## src/rtl/rv32m_pkg.sv

```systemverilog
// Shared definitions for the RV32M execute unit: func3 codes, FSM state
// encoding and small func3 decode helpers.
package rv32m_pkg;

  localparam logic [2:0] F3_MUL    = 3'b000;
  localparam logic [2:0] F3_MULH   = 3'b001;
  localparam logic [2:0] F3_MULHSU = 3'b010;
  localparam logic [2:0] F3_MULHU  = 3'b011;
  localparam logic [2:0] F3_DIV    = 3'b100;
  localparam logic [2:0] F3_DIVU   = 3'b101;
  localparam logic [2:0] F3_REM    = 3'b110;
  localparam logic [2:0] F3_REMU   = 3'b111;

  typedef enum logic [2:0] {
    ST_IDLE = 3'd0,
    ST_MUL  = 3'd1,
    ST_DIV  = 3'd2,
    ST_FIX  = 3'd3,
    ST_DONE = 3'd4
  } state_t;

  function automatic logic f3_is_div(input logic [2:0] f3);
    return (f3 == F3_DIV) || (f3 == F3_DIVU) || (f3 == F3_REM) || (f3 == F3_REMU);
  endfunction

  function automatic logic f3_signed_div(input logic [2:0] f3);
    return (f3 == F3_DIV) || (f3 == F3_REM);
  endfunction

  function automatic logic f3_is_rem(input logic [2:0] f3);
    return (f3 == F3_REM) || (f3 == F3_REMU);
  endfunction

  // rs1 is signed for everything except MULHU; rs2 only for MUL/MULH
  function automatic logic mul_a_signed(input logic [2:0] f3);
    return (f3 == F3_MUL) || (f3 == F3_MULH) || (f3 == F3_MULHSU);
  endfunction

  function automatic logic mul_b_signed(input logic [2:0] f3);
    return (f3 == F3_MUL) || (f3 == F3_MULH);
  endfunction

endpackage

```

## src/rtl/ex_muldiv_unit_if.sv

```systemverilog
// Issue/result bundle between the ID/EX pipeline register and the M-extension unit.
interface ex_muldiv_unit_if #(parameter int XLEN = 32);
  logic            Start;
  logic            Flush;
  logic [2:0]      Func3;
  logic [XLEN-1:0] Operand1;
  logic [XLEN-1:0] Operand2;
  logic [4:0]      WriteAddress;
  logic            Busy;
  logic            Stall;
  logic            Done;
  logic [XLEN-1:0] Result;
  logic [4:0]      Out_WriteAddress;

  modport master (
    output Start, Flush, Func3, Operand1, Operand2, WriteAddress,
    input  Busy, Stall, Done, Result, Out_WriteAddress
  );

  modport slave (
    input  Start, Flush, Func3, Operand1, Operand2, WriteAddress,
    output Busy, Stall, Done, Result, Out_WriteAddress
  );
endinterface

```

## src/rtl/rv32_div_iter.sv

```systemverilog
// Radix-2 restoring divider datapath on unsigned magnitudes; one quotient bit per step.
module rv32_div_iter #(
  parameter int XLEN = 32
) (
  input  logic            CLK,
  input  logic            Reset,
  input  logic            start,
  input  logic            step,
  input  logic [XLEN-1:0] dividend,
  input  logic [XLEN-1:0] divisor,
  output logic [XLEN-1:0] quotient,
  output logic [XLEN-1:0] remainder,
  output logic            last
);
  localparam int CW = $clog2(XLEN);

  logic [XLEN-1:0] quo_reg;
  logic [XLEN-1:0] dvs_reg;
  logic [XLEN:0]   rem_reg;
  logic [CW-1:0]   count_reg;
  logic [XLEN:0]   shifted;
  logic [XLEN:0]   diff;

  // A borrow out of the trial subtraction lands in the top bit.
  always_comb begin
    shifted = (rem_reg << 1) | (XLEN+1)'(quo_reg[XLEN-1]);
    diff    = shifted - {1'b0, dvs_reg};
  end

  always_ff @(posedge CLK or negedge Reset) begin
    if (!Reset) begin
      quo_reg   <= '0;
      dvs_reg   <= '0;
      rem_reg   <= '0;
      count_reg <= '0;
    end else if (start) begin
      quo_reg   <= dividend;
      dvs_reg   <= divisor;
      rem_reg   <= '0;
      count_reg <= CW'(XLEN-1);
    end else if (step) begin
      if (!diff[XLEN]) begin
        rem_reg <= diff;
        quo_reg <= {quo_reg[XLEN-2:0], 1'b1};
      end else begin
        rem_reg <= shifted;
        quo_reg <= {quo_reg[XLEN-2:0], 1'b0};
      end
      count_reg <= count_reg - CW'(1);
    end
  end

  assign quotient  = quo_reg;
  assign remainder = rem_reg[XLEN-1:0];
  assign last      = (count_reg == '0);
endmodule

```

## src/rtl/ex_muldiv_unit.sv

```systemverilog
// RV32M execute unit: 2-cycle multiplier, iterative divider, and pipeline stall
// generation while an operation is in flight.
module ex_muldiv_unit
  import rv32m_pkg::*;
#(
  parameter int XLEN = 32
) (
  input  logic             CLK,
  input  logic             Reset,
  ex_muldiv_unit_if.slave  bus
);
  localparam logic [XLEN-1:0] MIN_NEG = {1'b1, {(XLEN-1){1'b0}}};

  state_t            state_reg, state_next;
  logic [2:0]        func3_reg;
  logic [XLEN-1:0]   op1_reg, op2_reg;
  logic [4:0]        waddr_reg;
  logic [XLEN-1:0]   result_reg, result_next;
  logic [4:0]        out_waddr_reg, out_waddr_next;
  logic              load_result;

  logic              busy, accept, in_signed, in_special, div_start, div_step, div_last;
  logic [XLEN-1:0]   special_result, mag1, mag2;
  logic [XLEN-1:0]   div_quo, div_rem, fix_quo, fix_rem, fix_result, mul_result;
  logic signed [XLEN:0]     mul_a, mul_b;
  logic signed [2*XLEN+1:0] product;

  assign busy   = (state_reg == ST_MUL) || (state_reg == ST_DIV) || (state_reg == ST_FIX);
  assign accept = bus.Start && !busy && !bus.Flush;

  // Special divides are resolved straight from the incoming operands.
  always_comb begin
    in_signed  = f3_signed_div(bus.Func3);
    in_special = (bus.Operand2 == '0) ||
                 (in_signed && bus.Operand1 == MIN_NEG && bus.Operand2 == '1);
    if (bus.Operand2 == '0)
      special_result = f3_is_rem(bus.Func3) ? bus.Operand1 : '1;
    else
      special_result = f3_is_rem(bus.Func3) ? '0 : MIN_NEG;
    mag1 = (in_signed && bus.Operand1[XLEN-1]) ? -bus.Operand1 : bus.Operand1;
    mag2 = (in_signed && bus.Operand2[XLEN-1]) ? -bus.Operand2 : bus.Operand2;
  end

  always_comb begin
    mul_a      = {mul_a_signed(func3_reg) & op1_reg[XLEN-1], op1_reg};
    mul_b      = {mul_b_signed(func3_reg) & op2_reg[XLEN-1], op2_reg};
    product    = mul_a * mul_b;
    mul_result = XLEN'(product >> ((func3_reg == F3_MUL) ? 0 : XLEN));
  end

  // Sign restoration after magnitude division.
  always_comb begin
    fix_quo = (f3_signed_div(func3_reg) && (op1_reg[XLEN-1] ^ op2_reg[XLEN-1])) ? -div_quo : div_quo;
    fix_rem = (f3_signed_div(func3_reg) && op1_reg[XLEN-1]) ? -div_rem : div_rem;
    fix_result = f3_is_rem(func3_reg) ? fix_rem : fix_quo;
  end

  always_comb begin
    state_next     = state_reg;
    load_result    = 1'b0;
    result_next    = result_reg;
    out_waddr_next = out_waddr_reg;
    div_start      = 1'b0;
    div_step       = 1'b0;
    if (bus.Flush) begin
      state_next = ST_IDLE;
    end else begin
      case (state_reg)
        ST_IDLE, ST_DONE: begin
          if (bus.Start) begin
            if (!f3_is_div(bus.Func3)) begin
              state_next = ST_MUL;
            end else if (in_special) begin
              state_next     = ST_DONE;
              load_result    = 1'b1;
              result_next    = special_result;
              out_waddr_next = bus.WriteAddress;
            end else begin
              state_next = ST_DIV;
              div_start  = 1'b1;
            end
          end else begin
            state_next = ST_IDLE;
          end
        end
        ST_MUL: begin
          state_next     = ST_DONE;
          load_result    = 1'b1;
          result_next    = mul_result;
          out_waddr_next = waddr_reg;
        end
        ST_DIV: begin
          div_step = 1'b1;
          if (div_last) state_next = ST_FIX;
        end
        ST_FIX: begin
          state_next     = ST_DONE;
          load_result    = 1'b1;
          result_next    = fix_result;
          out_waddr_next = waddr_reg;
        end
        default: state_next = ST_IDLE;
      endcase
    end
  end

  always_ff @(posedge CLK or negedge Reset) begin
    if (!Reset) begin
      state_reg     <= ST_IDLE;
      func3_reg     <= '0;
      op1_reg       <= '0;
      op2_reg       <= '0;
      waddr_reg     <= '0;
      result_reg    <= '0;
      out_waddr_reg <= '0;
    end else begin
      state_reg <= state_next;
      if (accept) begin
        func3_reg <= bus.Func3;
        op1_reg   <= bus.Operand1;
        op2_reg   <= bus.Operand2;
        waddr_reg <= bus.WriteAddress;
      end
      if (load_result) begin
        result_reg    <= result_next;
        out_waddr_reg <= out_waddr_next;
      end
    end
  end

  rv32_div_iter #(.XLEN(XLEN)) u_div (
    .CLK       (CLK),
    .Reset     (Reset),
    .start     (div_start),
    .step      (div_step),
    .dividend  (mag1),
    .divisor   (mag2),
    .quotient  (div_quo),
    .remainder (div_rem),
    .last      (div_last)
  );

  assign bus.Busy             = busy;
  assign bus.Stall            = busy || (accept && (state_next != ST_DONE));
  assign bus.Done             = (state_reg == ST_DONE);
  assign bus.Result           = result_reg;
  assign bus.Out_WriteAddress = out_waddr_reg;
endmodule

```

## src/flat_wrapper.sv

```systemverilog
// flat-port wrapper written by rule: the top's interface ports become plain ports
module ex_muldiv_unit_flat import rv32m_pkg::*;
#(
  parameter int XLEN = 32
)
  (CLK, Reset, bus_Start, bus_Flush, bus_Func3, bus_Operand1, bus_Operand2, bus_WriteAddress, bus_Busy, bus_Stall, bus_Done, bus_Result, bus_Out_WriteAddress);
  ex_muldiv_unit_if #(.XLEN(XLEN)) bus_i ();
  input  logic CLK;
  input  logic Reset;
  input wire logic [$bits(bus_i.Start)-1:0] bus_Start;
  input wire logic [$bits(bus_i.Flush)-1:0] bus_Flush;
  input wire logic [$bits(bus_i.Func3)-1:0] bus_Func3;
  input wire logic [$bits(bus_i.Operand1)-1:0] bus_Operand1;
  input wire logic [$bits(bus_i.Operand2)-1:0] bus_Operand2;
  input wire logic [$bits(bus_i.WriteAddress)-1:0] bus_WriteAddress;
  output wire logic [$bits(bus_i.Busy)-1:0] bus_Busy;
  output wire logic [$bits(bus_i.Stall)-1:0] bus_Stall;
  output wire logic [$bits(bus_i.Done)-1:0] bus_Done;
  output wire logic [$bits(bus_i.Result)-1:0] bus_Result;
  output wire logic [$bits(bus_i.Out_WriteAddress)-1:0] bus_Out_WriteAddress;
  assign bus_i.Start = bus_Start;
  assign bus_i.Flush = bus_Flush;
  assign bus_i.Func3 = bus_Func3;
  assign bus_i.Operand1 = bus_Operand1;
  assign bus_i.Operand2 = bus_Operand2;
  assign bus_i.WriteAddress = bus_WriteAddress;
  assign bus_Busy = bus_i.Busy;
  assign bus_Stall = bus_i.Stall;
  assign bus_Done = bus_i.Done;
  assign bus_Result = bus_i.Result;
  assign bus_Out_WriteAddress = bus_i.Out_WriteAddress;
  ex_muldiv_unit #(.XLEN(XLEN)) u_core (.CLK(CLK), .Reset(Reset), .bus(bus_i));
endmodule
```

## config.mk

```make
export PLATFORM = asap7
export DESIGN_NAME = ex_muldiv_unit_flat
export DESIGN_NICKNAME = d
export VERILOG_FILES = /design/src/rtl/rv32m_pkg.sv /design/src/rtl/ex_muldiv_unit_if.sv /design/src/rtl/rv32_div_iter.sv /design/src/rtl/ex_muldiv_unit.sv /design/src/flat_wrapper.sv
export SDC_FILE = /design/constraint.sdc
export NUM_CORES = 2
export LEC_CHECK = 0
export ABC_AREA = 1
export BUFFER_PORTS_ARGS = -buffer_cell BUFx2_ASAP7_75t_R
export CORE_MARGIN = 2.5
export CORE_UTILIZATION = 45
export CORNER = BC
export CTS_BUF_LIST = BUFx2_ASAP7_75t_R
export DETAILED_ROUTE_END_ITERATION = 8
export GPL_TIMING_DRIVEN = 0
export MAX_ROUTING_LAYER = M5
export PLACE_DENSITY = 0.67
export SYNTH_ARGS = -nofsm -noshare
export SYNTH_HDL_FRONTEND = slang
export SYNTH_SLANG_ARGS = --single-unit
```

## constraint.sdc

```tcl
# times in ps, capacitances in fF
create_clock -name CLK -period 790 [get_ports CLK]
set_input_delay 158 -clock CLK [delete_from_list [all_inputs] [get_ports CLK]]
set_output_delay 158 -clock CLK [all_outputs]
set_load 1 [all_outputs]
```

## Yosys cells after proc, flatten, opt, wreduce, memory -nomap -nowiden

Index checks and enable logic that the tools add are counted.
Widths: inputs -> output; s select.

| cells by class | value |
|---|---|
| add/sub/neg operators | 6 |
| multiply operators | 1 |
| div/mod/pow operators | 0 |
| magnitude comparators | 0 |
| equality and inequality tests | 19 |
| shift-type cells | 1 |
| muxes and demuxes | 43 |
| bitwise operators | 5 |
| reduce and logical (&&, ||, !) cells | 35 |

Operators by type and width:

| kind | number |
|---|---|
| $mux 32 | 16 |
| $neg 32->32 | 4 |
| $pmux 32 s3 | 1 |
| $mul 33x33->66 | 1 |
| $shr 66x32->32 | 1 |
| $eq 32x32->1 const B | 2 |
| $or 33x1->33 | 1 |
| $sub 33x32->33 | 1 |
| $logic_not 32->1 | 1 |
| $mux 5 | 5 |
| $eq 3x3->1 const B | 8 |
| $mux 3 | 5 |
| $logic_or 1x1->1 | 13 |
| $mux 1 | 12 |
| $reduce_and 6->1 | 2 |
| $pmux 5 s2 | 1 |
| $eq 3x2->1 const B | 3 |
| $logic_and 1x1->1 | 9 |
| $pmux 3 s3 | 1 |
| $eq 3x1->1 const B | 2 |
| $logic_not 3->1 | 2 |
| $mux 6 | 1 |
| $logic_not 5->1 | 1 |
| $sub 5x1->5 const B | 1 |
| other kinds (11) | 16 |

| storage, ports and cells | value |
|---|---|
| flip-flop bits (word level) | 213 |
| bits in latches | 0 |
| bits in writable memories | 0 |
| bits in read-only memories | 0 |
| word-level logic and storage cells | 121 |
| memories | 0 |

## Longest topological paths before layout

| logic depth | value |
|---|---|
| depth after elaboration | 13 |
| gate-level depth with buffers | 41 |
| mapped depth without buffers | 37 |

## Modules after synthesis

A second synthesis with hierarchy kept.

| unflattened totals | value |
|---|---|
| cell total of the unflattened synthesis | 7640 |
| area total of the unflattened synthesis | 810.998 um2 |

By module, submodules not included:

| module | times used | cells an instance | area each (um2) | seq. area each (um2) |
|---|---|---|---|---|
| ex_muldiv_unit | 1 | 6702 | 689.167 | 42.457 |
| rv32_div_iter | 1 | 938 | 121.830 | 38.287 |

## Worst setup path before layout

No wires, ideal clock.

| timing path | value |
|---|---|
| path type | register to register |
| start point | register u_core.func3_reg[0] |
| end point | register u_core.result_reg[31], in the netlist u_core.bus.Result[31] |
| data arrival time | 782.9 ps |
| required time | 775.0 ps |
| path slack | -8.0 ps |
| cell stages (with the launch flop) | 33 |
| path buffers | 2 |
| cells stage by stage | DFFASRHQNx1 > NOR2x2 > INVx2 > NAND2x2 > BUFx2 > NOR2x1 > INVx1 > FAx1 > INVx1 > OR3x1 > NAND3x1 > AND2x2 > AO32x1 > BUFx2 > INVx1 > FAx1 > FAx1 > FAx1 > INVx1 > FAx1 > XOR2x2 > XOR2x2 > XOR2x2 > XNOR2x2 > NAND2x1 > NAND2x1 > XOR2x2 > XOR2x2 > XOR2x2 > XOR2x1 > XOR2x1 > OAI21x1 > AOI21x1 |

| on the way | value |
|---|---|
| longest elaborated chain between the ends | 7 |

Ends and longest elaborated chain:

| what | line | RTL |
|---|---|---|
| start, declared | ex_muldiv_unit.sv:15 | `logic [2:0] func3_reg;` |
| start signal, assigned | ex_muldiv_unit.sv:119 | `func3_reg <= bus.Func3;` |
| $eq 3x1->1 or $logic_not 3->1 (tied branches) | rv32m_pkg.sv:36, rv32m_pkg.sv:40, ex_muldiv_unit.sv:48 |  |
| $logic_or 1x1->1 | rv32m_pkg.sv:36, rv32m_pkg.sv:40 |  |
| $logic_or 1x1->1 | rv32m_pkg.sv:36 | `return (f3 == F3_MUL) \|\| (f3 == F3_MULH) \|\| (f3 == F3_MULHSU);` |
| $and 1x1->1 | ex_muldiv_unit.sv:45 | `mul_a = {mul_a_signed(func3_reg) & op1_reg[XLEN-1], op1_reg};` |
| $mul 33x33->66 | ex_muldiv_unit.sv:47 | `product = mul_a * mul_b;` |
| $shr 66x32->32 | ex_muldiv_unit.sv:48 | `mul_result = XLEN'(product >> ((func3_reg == F3_MUL) ? 0 : XLEN));` |
| $pmux 32 s3 (*) | ex_muldiv_unit.sv:68 | `case (state_reg)` |
| end signal, assigned | ex_muldiv_unit.sv:125 | `result_reg <= result_next;` |
| end, declared | ex_muldiv_unit.sv:18 | `logic [XLEN-1:0] result_reg, result_next;` |

Mark *: on every way between the ends. The rest lies on a longest branch, timed or not.
A chain may end at the register's enable or synchronous reset.

## Final worst setup path

| timing path | value |
|---|---|
| start point | register u_core.func3_reg[1] |
| end point | register u_core.result_reg[31], in the netlist u_core.bus.Result[31] |

Same word-level chain as after synthesis.

==> results.yml <==
run_status:
  status: "finished, final reports clean"
job:
  maxCapViolations: 0
worst_setup_path:
  crit_type: "reg2reg"
  cp.required_ps: 852
  timing.rr.end: "u_core.bus.Result[31]$_DFFE_PN0P_"
  cpPeakStageDelay_ps: 59
  critPathArrivalTime_ps: 844
  cp-end-kind: "flip-flop"
  cp_slowest_cell: "FAx1"
  cp_num_buf_inv: 7
  cp_top_family: "XOR/XNOR gates"
  r2r_slack_ps: 9
  cpMostUsedCell: "XOR2x2"
  path_max_fanout: 10
  r2r_cells: 34
  worstReg2RegStart: "u_core.func3_reg[1]$_DFFE_PN0P_"
  cp-start-kind: "flip-flop"
routing:
  drt-total-wl_mm: 23.1
  wl_m4_mm: 3.68
  drt_iter0_markers: 1375
  viasPerCell: 7.14
  m3_length_mm: 11.9
  drc: 0
  ant_nets: 0
  m2_length_mm: 6.74
  vias: 60646
  wire_per_inst_um: 2.72
  dr.pass1.iters: 4
finish:
  mostFrequentLayoutCells: "INVx1 (2194), NOR2x1 (1381), FAx1 (1053), XOR2x2 (380), AO21x1 (368)"
  diodes: 0
  instances_no_fill: 8492
  final_common_cell: "INVx1"
  design_area_um2: 857
  layout.core_utilization: 0.492
  area_growth_pct: 8.18
  drive_gt1_frac: 0.220
  layout.nets: 9202
cts:
  ctsHoldBuffers: 0
  path_clk_slew_ps: 20
  clockRootBuffer: "BUFx2"
  cts_buffer_depth: 3
  clock-sinks: 213
  numCtsBuffers: 42
  cts_tree: "built"
  htreeDepth: 2
  insertion_delay_ps: 80
synthesis:
  postSynthAreaPerCell_um2: 0.106
  syn-cell-area_um2: 792
  yosysTopAreaCell: "FAx1"
  synth_top_area_share: 0.271
  synth-seq-cells: 213
  yosysWarnings: 1
  ys_seq_area_frac: 0.102
  ys_types: 43
  postSynthCellCount: 7481
  synth.area.top_cells: "FAx1 (27%), NOR2x1 (15%), INVx1 (12%)"
timing:
  hold_violations: 0
  whs_ps: 38.5
  rsz0062_at_grt: "true"
  setup_violations: 0
  fmaxAchievable_mhz: 1280
  maxSlewHeadroom: 0.408
  timing.final.crit_share: 0.989
  maxSlewViolCount: 0
  clock_skew_ps: 9.74
  worst_pin_slew_ps: 189
  min_period_ps: 781
hold_path:
  whs_path_depth: 1
  min_from: "u_core.bus.Result[11]$_DFFE_PN0P_"
  hold_class: "reg2reg"
  whs_endpoint: "u_core.bus.Result[11]$_DFFE_PN0P_"
grt:
  grtUsageTotal: 0.162
  first_global_vias: 56412
  grt_max_degree: 86
  overflow: 0
  grt_pass1_wl_mm: 33.9
floorplanning:
  initial_utilization: 0.455
  die_area_mm2: 0.00221
  die_y_um: 47.0
  die_w_um: 47.0
  io_pins: 116
  coreArea_mm2: 0.00174
  num_rows: 154
place:
  hpwl_mm: 19.9
  dpl.cell_count: 8195
  dpl_cell_area_um2: 822
  gp_congestion: 0.777
  portBuffers: 114
==> per-stage QoR <==
step	worst slack (ps)	TNS, ps
6_report	8.82	0
5_1_grt	-8.60	-46.4
4_1_cts	-0.728	-1.37
3_5_place_dp	-92.9	-1852
3_3_place_gp	-87.1	-1715
2_1_floorplan	8.45	0
==> synthesized netlist by cell type, drive strengths merged <==
library cell / number
OR3: 6
AOI211: 6
OA21: 124
XOR2: 385
OR2: 20
INV: 2218
TIEHI: 1
OR4: 15
OA22: 4
AO221: 8
AO22: 15
AO32: 25
OA211: 7
AO21: 374
OR5: 10
AOI22: 13
DFFASRHQN: 213
NOR2: 1405
FA: 1053
AND5: 2
XNOR2: 75
AND3: 102
AOI221: 5
BUF: 371
NAND2: 304
MAJ: 15
AND2: 302
AOI21: 145
AND4: 14
OAI22: 16
OAI21: 211
NAND3: 14
NOR3: 3
==> per-layer routing <==
| metal | GRT usage | vias up | part of all wire |
|---|---|---|---|
| M1 | - | 20080 | - |
| M3 | 0.274 | 5091 | 0.52 |
| M4 | 0.0281 | 486 | 0.16 |
| M7 | - | - | 0 |
| M5 | 0.0223 | 0 | 0.033 |
| M2 | 0.277 | 34989 | 0.29 |
| M6 | - | 0 | 0 |
==> kinds of logic (layout without fill, tap and decap cells) <==
kind of cell             count (synthesis)  after routing  synth area share
adder cells (fa/ha/maj)               1068           1068             0.274
AO/OA/AOI/OAI                          953            953             0.127
flip-flops                             213            213             0.102
AND/OR/NAND/NOR                       2197           2197             0.246
buffers and inverters                 2589           3002             0.158
other                                    1            213         0.0000552
XOR/XNOR                               460            460            0.0932
==> layout make-up <==
type / count / area (µm²)
multi-input combinational: 4678 / 589
timing repair buffer: 344 / 29.4
tie: 213 / 9.32
fill: 9354 / 885
clock buffer: 62 / 4.52
sequential: 213 / 80.7
buffer: 363 / 35.1
tap: 386 / 11.3
inverter: 2218 / 97.6
clock inverter: 15 / 0.889
==> worst max-delay path by stage <==
stage,startpoint,slack (ps),to,depth (start not counted)
floorplan,u_core.func3_reg[0]$_DFFE_PN0P_,8,u_core.bus.Result[31]$_DFFE_PN0P_,32
global placement,u_core.func3_reg[0]$_DFFE_PN0P_,-87,u_core.bus.Result[26]$_DFFE_PN0P_,29
detailed placement,u_core.func3_reg[0]$_DFFE_PN0P_,-93,u_core.bus.Result[26]$_DFFE_PN0P_,29
CTS,u_core.op1_reg[31]$_DFFE_PN0P_,-0.7,u_core.bus.Result[26]$_DFFE_PN0P_,31
global route,u_core.op1_reg[31]$_DFFE_PN0P_,-9,u_core.bus.Result[31]$_DFFE_PN0P_,35
finish,u_core.func3_reg[1]$_DFFE_PN0P_,9,u_core.bus.Result[31]$_DFFE_PN0P_,34
==> repair_timing <==
action | in CTS | in global routing
gates cloned | 0 | 4
setup buffers | 95 | 129
resized for setup | 124 | 256
endpoints found under the setup margin | 32 | 31
pin swaps | 73 | 211
Power is left out: the tool's default activity adds up to more than one toggle a clock period on the data nets, which glitch-free logic cannot reach.
